==> config.mk <==
export PLATFORM = asap7
export DESIGN_NAME = div_result_fifo
export DESIGN_NICKNAME = d
export VERILOG_FILES = /design/src/rtl/div_result_fifo.sv
export SDC_FILE = /design/constraint.sdc
export NUM_CORES = 1
export LEC_CHECK = 0
export BUFFER_PORTS_ARGS = -buffer_cell BUFx2_ASAP7_75t_R
export CORE_ASPECT_RATIO = 0.75
export CORE_MARGIN = 1
export CORE_UTILIZATION = 40
export CORNER = TC
export DETAILED_ROUTE_END_ITERATION = 10
export PLACE_DENSITY_LB_ADDON = 0.1
export SLEW_MARGIN = 15
export SYNTH_ARGS = -nofsm -noshare
export SYNTH_HDL_FRONTEND = slang
export SYNTH_SLANG_ARGS = --single-unit
==> constraint.sdc <==
# times in ps, capacitances in fF
create_clock -name clk -period 380 [get_ports clk]
set_clock_uncertainty 10 [all_clocks]
set_input_delay 57 -clock clk [delete_from_list [all_inputs] [get_ports clk]]
set_output_delay 57 -clock clk [all_outputs]
set_load 3 [all_outputs]
==> src/rtl/div_result_fifo.sv <==
// div_result_fifo: result FIFO behind the pipelined fixed-point divider.
// Each divider result (quotient plus div-by-zero flag) is captured into a
// small FIFO and offered on a valid/ready port. The divider cannot be
// stalled, so operations in flight are tracked and a credit (can_issue)
// tells the issuing logic when one more start is safe.
// Optional build macro DIV_RESULT_SAT_EN: when defined, a div-by-zero result
// is stored as the maximum positive quotient instead of the raw value.
module div_result_fifo #(
  parameter  int BITS  = 8,
  parameter  int DEPTH = 8,
  localparam int PTR_W = $clog2(DEPTH)
) (
  input  logic             clk,
  input  logic             rst,
  input  logic             start_in,
  output logic             can_issue,
  input  logic             data_valid,
  input  logic             div_by_zero,
  input  logic [BITS-1:0]  quotient,
  output logic             out_valid,
  input  logic             out_ready,
  output logic [BITS-1:0]  out_data,
  output logic             out_dbz,
  output logic [PTR_W:0]   count,
  output logic             overflow,
  output logic             protocol_err
);

  typedef logic [BITS:0] entry_t;

  localparam logic [PTR_W:0]   DEPTH_C = (PTR_W+1)'(DEPTH);
  localparam logic [PTR_W+1:0] DEPTH_W = (PTR_W+2)'(DEPTH);
  localparam logic [PTR_W-1:0] PTR_ONE = (PTR_W)'(1);
  localparam logic [PTR_W:0]   CNT_ONE = (PTR_W+1)'(1);

  entry_t           mem [DEPTH];
  logic [PTR_W-1:0] wr_ptr;
  logic [PTR_W-1:0] rd_ptr;
  logic [PTR_W:0]   inflight;
  logic [PTR_W+1:0] committed;
  logic [BITS-1:0]  quotient_mapped;
  logic             full;
  logic             push;
  logic             pop;
  logic             drop;

  // Handshake decode; a pop frees a slot in the same cycle, so a push at full
  // is accepted when the head leaves at the same edge.
  assign full      = (count == DEPTH_C);
  assign out_valid = (count != '0);
  assign pop       = out_valid && out_ready;
  assign push      = data_valid && (!full || pop);
  assign drop      = data_valid && full && !pop;

  // Credit counts both stored results and results still inside the divider;
  // it deliberately ignores a pop happening in the same cycle.
  assign committed = {1'b0, count} + {1'b0, inflight};
  assign can_issue = (committed < DEPTH_W);

  assign out_data = mem[rd_ptr][BITS-1:0];
  assign out_dbz  = mem[rd_ptr][BITS];

  // Map the incoming quotient to the value actually stored.
  always_comb begin
    // NOTE: assign a default first so every path writes the signal and no latch is inferred.
    quotient_mapped = quotient;
`ifdef DIV_RESULT_SAT_EN
    if (div_by_zero) quotient_mapped = {1'b0, {(BITS-1){1'b1}}};
`endif
  end

  // Result storage; written only on an accepted push.
  always_ff @(posedge clk) begin
    if (rst) begin
      // NOTE: the array is reset because out_data/out_dbz must read zero after reset; storage that needs no defined reset value should be left unreset.
      for (int i = 0; i < DEPTH; i++) mem[i] <= '0;
    end else if (push) begin
      // NOTE: sequential state uses non-blocking assignments so all registers update from the same pre-edge values.
      mem[wr_ptr] <= {div_by_zero, quotient_mapped};
    end
  end

  // Pointers and occupancy; pointers wrap naturally since DEPTH is a power of two.
  always_ff @(posedge clk) begin
    if (rst) begin
      wr_ptr <= '0;
      rd_ptr <= '0;
      count  <= '0;
    end else begin
      if (push) wr_ptr <= wr_ptr + PTR_ONE;
      if (pop)  rd_ptr <= rd_ptr + PTR_ONE;
      if (push && !pop)      count <= count + CNT_ONE;
      else if (pop && !push) count <= count - CNT_ONE;
    end
  end

  // In-flight tracking (saturating, never wrapping) and sticky error flags.
  always_ff @(posedge clk) begin
    if (rst) begin
      inflight     <= '0;
      overflow     <= 1'b0;
      protocol_err <= 1'b0;
    end else begin
      if (start_in && !data_valid) begin
        if (inflight != DEPTH_C) inflight <= inflight + CNT_ONE;
      end else if (data_valid && !start_in) begin
        if (inflight != '0) inflight <= inflight - CNT_ONE;
      end
      if (data_valid && (inflight == '0)) protocol_err <= 1'b1;
      if (drop) overflow <= 1'b1;
    end
  end

endmodule

==> metrics.txt, run 1 <==
Area Overhead vs Synth 6.04%; P_leak 0.0719 µW; Max Slew Vio Count 0; via count 5,099; Final Cell Area 75.2 µm²; crit path max fanout 33; port bufs 30; synthesis-stage register bit count 91; Placement Cell Area 73.1 µm²; WL per Instance 2.30 µm; share of layout cells above drive strength 1 29.2%; slowest stage cell on the critical path DFFHQNx2; Ant. Diodes 0; crit path kind flop to output pin; worst-skew pair later-pin latency 66 ps; WL M4 110 µm; Compound-Gate Fraction of Synth Area 22.6%; crit path time final 374 ps; outcome complete, no violations; GP Congestion 0.546; post-synthesis adder-cell area fraction 0.945%; RSZ-0062 raised after global routing true; sw power 262 µW; Routed M2 length 709 µm; Gate power share 33.6%; post-synthesis cell type count 37; First-pass DRT Iterations 4; P per Cell Area 10,200 nW/µm²; Crit path required time 313 ps; vias in the first global route 4,572; Net Count, Synth 587; Max-Cap Viols 0; Mapped Area 71.0 µm²; Core Util, Final 43.3%; DP Wirelength between 1000 and 1500 µm; internal power 506 µW; Synth area leader DFFHQNx1; critical path endpoint category output pin; Synth area leaders DFFHQNx1 37%, AND3x1 9.1%, NOR2x1 8.6%, AO21x1 7.0%, OA211x2 6.4%; CP Launch Type flop; cts-stage hold buffer count 0; Clock Power Share 23.4%; WP data arrival 307 ps; max incr delay on CP 71 ps; Ys Warns 1; setup violators final 0; largest family of logic cells by synthesized area simple AND/OR/NAND/NOR gates; Top Ports 31; TritonCTS clock tree done; number of DRC markers in iteration 0 93; FILL cells 912; Setup TNS Final 0 ps; nets@finish 604; die height 13.5 µm; H-tree depth 3; Clock transition at path regs ~27 ps; ANT nets after route 0; first-pass GRT wire length 2390 µm; share of flip-flops with an asynchronous set or reset 0%; Synth Area per Inst approximately 0.12 µm²; dpl ws between 40 and 50 ps; Sw Ratio 34.1%; M3 WL post-DR 705 µm; delay-heaviest family, CP flip-flops; Die X 17.4 µm; DRC viols 0; Primary FF master, synth DFFHQNx1; Final Hold Fails 0; worst vdd rail ir drop approximately 3.4 mV; worst-path cell chain BUFx12f, NAND2x1, OA211x2, OR3x1, OA21x2, BUFx2; final worst setup slack just under 6 ps; sequential share of power 43.0%; gr ovfl total 0; largest net degree at the start of global routing 72; Post-Synthesis Cells 571; initial core utilization approximately two fifths; post-route clock period utilization 98.4%; post-synthesis simple-gate area fraction 29.6%; core region area 174 µm²; clock root cell BUFx4; Hold Slack 14.8 ps; row count 42; die area 235 µm²; Sink Count 91; slew margin rel. 45.0%; Yosys top cell area share 37.4%; Seq/Total Area, Yosys 37.4%; Tot GR Track Use 8.18%; Bufs and invs on worst path 2; vias per std cell roughly 7.5; cts bufs inserted 9; transition time of the tightest slew-check pin roughly 180 ps; total wire length 1560 µm; XOR/XNOR share of the synthesized area less than 1%; fmax 2670 MHz; Max Root-Sink Buffers 2; hold crit path type primary input to flop
-- cell usage in the layout (no fill, tap or decap), types with 2 or more instances in the layout --
cell	n
DFFHQNx1	90
AND3x1	74
NOR2x1	70
AO21x1	57
INVx1	47
OA211x2	39
NAND2x1	30
BUFx2	28
AO21x2	20
BUFx3	18
OR2x2	14
OAI21x1	14
OR3x1	14
OA21x2	12
AO32x1	9
BUFx4	9
NAND2x2	7
AND2x2	6
INVx3	4
OR5x1	3
AND4x1	2
INVx2	2
MAJx2	2
OR4x1	2
NOR3x1	2
FAx1	2
BUFx6f	2
-- cell usage after synthesis, drive strengths merged, types with 12 or more instances --
cell type / number
DFFHQN: 91
AO21: 77
AND3: 74
NOR2: 70
INV: 50
BUF: 41
OA211: 39
NAND2: 37
OAI21: 14
OR2: 14
OR3: 14
OA21: 12
-- final cells by class --
| type | count | area [µm²] | share of cell area (%) |
|---|---|---|---|
| clock inverters | 3 | 0.219 | 0.291 |
| clock buffers | 13 | 1.62 | 2.15 |
| flip-flops and latches | 91 | 26.6 | 35.3 |
| well taps | 84 | 2.45 | 3.26 |
| multi-input cells | 389 | 38.1 | 50.7 |
| inverters | 50 | 2.25 | 2.98 |
| repair buffers | 47 | 4.02 | 5.35 |
-- power groups by stage --
stage               Clock, µW  Combinational (µW)  Sequential [µW]
global route              192                 271              331
detailed placement          0                 254              342
global placement            0                 254              341
finish                    180                 258              330
CTS                       183                 255              329
floorplan                   0                 220              333
-- path summary, 6_finish.rpt --
path / start / endpoint / slack (ps) / cells past startpoint
max: flop / out_dbz / 6 / 6
min: quotient[1] / mem[7][1]$_SDFFCE_PN0P_ / 15 / 2
max reg2reg: count[1]$_SDFFE_PP0P_ / count[2]$_SDFFE_PP0P_ / 46 / 7
min reg2reg: mem[7][0]$_SDFFCE_PN0P_ / mem[7][0]$_SDFFCE_PN0P_ / 53 / 2
-- sequential cells by signal, indices dropped and copies added (netlist names), named ones only --
name,cells
count,4
inflight,4
mem,72
overflow,1
protocol_err,1
rd_ptr,3
wr_ptr,3
-- routing by layer --
metal  vias to the layer above  track usage (%)  part of all wire [%]
M7                           -                0                     0
M6                           0                0                     0
M5                           0             1.89                   2.1
M4                          36             1.98                   7.1
M3                         278             15.1                    45
M2                        2798             20.9                    46
M1                        1987                -                     -
-- worst register-to-register path, stage by stage (launching register included) --
cell      delay (ps)
DFFHQNx1          87
AND5x1            45
AO31x2            27
FAx1              36
NOR2x1            18
OA211x2           41
OR5x1             51
OAI21x1           10
-- through the flow --
stage,power (µW),cells
final,769,677
after global routing,795,677
after CTS,767,677
after detailed placement,596,661
after global placement,595,661
after floorplan,552,571
-- repair_timing --
action / 4_1_cts / 5_1_grt
setup buffers: 0 / 0
setup endpoints to repair: 9 / 9
resized for setup: 2 / 10
-- kinds of logic after synthesis --
kind of cell	after synthesis
DFF	91
buffers and inverters	91
and+or+nand+nor	229
adders and majority gates	4
xor gates and xnor gates	2
AOI/OAI and AO/OA	154
Note: power is estimated with default switching activity, not from simulation.
==> run 2, diff against run 1 <==
Settings changed: CORE_UTILIZATION 40 to 61.
==> run 2 against run 1 <==
Compared with the run above:
- non-clock buffer count increased by 1
- clock power increased by 17%
- hold slack got worse by 2.2 ps
- clock-buffer cell count increased by 2
- critical path depth increased by 1
- sequential power about the same
- first-iteration DRC count increased by 6.5%
- setup slack improved by 4.1 ps
- flip-flop and latch count unchanged
- critical path type unchanged
- largest cell class unchanged
- highest routed layer unchanged
==> metrics.txt, run 2 (synthesized netlist as in run 1, its figures left out) <==
Die X 14.5 µm (-17%); First-pass DRT Iterations 4 (unchanged); total power 814 µW (+5.9%); port bufs 30 (unchanged); slew margin rel. 32.6% (-12 points); Tot GR Track Use 10.6% (+2.4 points); largest net degree at the start of global routing 72 (unchanged); Setup TNS Final 0 ps (unchanged); hold crit path type primary input to flop; Clock transition at path regs 29 ps (about the same); outcome complete, no violations; commonest cells after routing, fill and taps aside 90 x DFFHQNx1, 74 x AND3x1, 70 x NOR2x1, 57 x AO21x1, 46 x INVx1; worst-skew pair later-pin latency 66 ps (about the same); setup violators final 0 (unchanged); DP Wirelength 901 µm (-11%); crit path max fanout 6 (-82%); total wire length 1440 µm (-7.5%); cts-stage hold buffer count 0 (unchanged); die area 164 µm² (-30%); WP data arrival 303 ps (-4 ps); number of DRC markers in iteration 0 99 (+6.5%); P per Cell Area 10,800 nW/µm² (+5.3%); CP Launch Type flop; die height 11.3 µm (-16%); Sink Count 91 (unchanged); vias per std cell 7.83 (+4.0%); DRC viols 0 (unchanged); via count 5,184 (+1.7%); core region area 114 µm² (-34%); Ant. Diodes 0 (unchanged); fmax 2700 MHz (+1.1%); max reg flops 72 (unchanged); crit path kind flop to output pin; Placed Cells 639 (-3.3%); crit path time final 370 ps (-4.08 ps); worst vdd rail ir drop 2.80 mV (-17%); H-tree depth 3 (unchanged); WL per Instance 2.18 µm (-5.4%); P_leak 0.0740 µW (+2.9%); most flop-heavy register mem; Crit path required time 313 ps (about the same); Area Overhead vs Synth 6.72%; clock root cell BUFx4; Final Hold Fails 0 (unchanged); transition time of the tightest slew-check pin 216 ps (+39.7 ps); Max Slew Vio Count 0 (unchanged); nets@finish 605 (+0.17%); vias in the first global route 4,526 (-1.0%); FILL cells 617 (-32%); Top Ports 31 (unchanged); Max Root-Sink Buffers 2 (unchanged); initial core utilization 62.2% (+21 points); cts bufs inserted 9 (unchanged); TritonCTS clock tree done; gr ovfl total 0 (unchanged); Finished Layout Cells 662 (-2.2%); top flop regs mem: 72 flops, count: 4 flops, inflight: 4 flops; GP Congestion 0.580 (+6.4%); commonest non-fill, non-tap cell in the layout DFFHQNx1; ANT nets after route 0 (unchanged); critical path endpoint category output pin; share of layout cells above drive strength 1 29.3% (+0.12 points); row count 34 (-19%); Max-Cap Viols 0 (unchanged); first-pass GRT wire length 2210 µm (-7.4%); RSZ-0062 raised after global routing false; post-route clock period utilization 97.4% (-1.1 points); Core Util, Final 66.4% (+23 points)
[run 2: layer usage]
metal	vias up	global-route usage, %	wire [µm]
M1	1989	-	-
M2	2772	25.9	552
M3	382	19.4	662
M4	41	4.10	193
M5	0	2.57	32
M6	0	0	0
M7	-	0	0
[run 2: area by class of cell]
| cell class | count | area (µm²) | share of cell area [%] |
|---|---|---|---|
| Inverter | 50 | 2.27 | 3.00 |
| Clock inverter | 1 | 0.0729 | 0.0963 |
| Clock buffer | 15 | 2.22 | 2.93 |
| Sequential cell | 91 | 26.6 | 35.1 |
| Timing Repair Buffer | 48 | 4.55 | 6.01 |
| Tap cell | 68 | 1.98 | 2.62 |
| Multi-Input combinational cell | 389 | 38.1 | 50.3 |
[run 2: path summary, 6_finish.rpt]
check / slack [ps] / cells after the start / endpoint / from
max: 10 / 7 / out_data[6] / flop
min: 13 / 2 / mem[7][0]$_SDFFCE_PN0P_ / quotient[0]
max reg2reg: 42 / 7 / count[2]$_SDFFE_PP0P_ / count[1]$_SDFFE_PP0P_
min reg2reg: 53 / 2 / mem[7][0]$_SDFFCE_PN0P_ / mem[7][0]$_SDFFCE_PN0P_
[run 2: stage by stage]
step	worst slack, ps	hold slack [ps]	area (µm²)
floorplan	56.7	51.8	71.0
global placement	47.6	52.7	72.3
detailed placement	41.9	53.5	72.3
CTS	2.89	12.7	74.6
global route	2.13	11.7	75.7
finish	10.0	12.6	75.7
[run 2: repair_timing]
action | 4_1_cts | 5_1_grt
pin swaps | 0 | 0
setup buffers | 0 | 3
gates resized for setup | 3 | 13
endpoints found under the setup margin | 7 | 9
cloned | 0 | 4
[run 2: worst max-delay path: stages (launching register included)]
cell and delay (ps):
DFFHQNx2 61, BUFx6f 25, BUFx12f 20, NAND2x1 9
OA211x2 36, OR3x1 34, OA21x2 22, BUFx2 25
[run 2: power breakdown]
group | internal, µW | switching, µW | total [µW]
clock | 113 | 97.5 | 210
combinational | 128 | 148 | 276
sequential | 307 | 20.9 | 328
total | 548 | 266 | 814
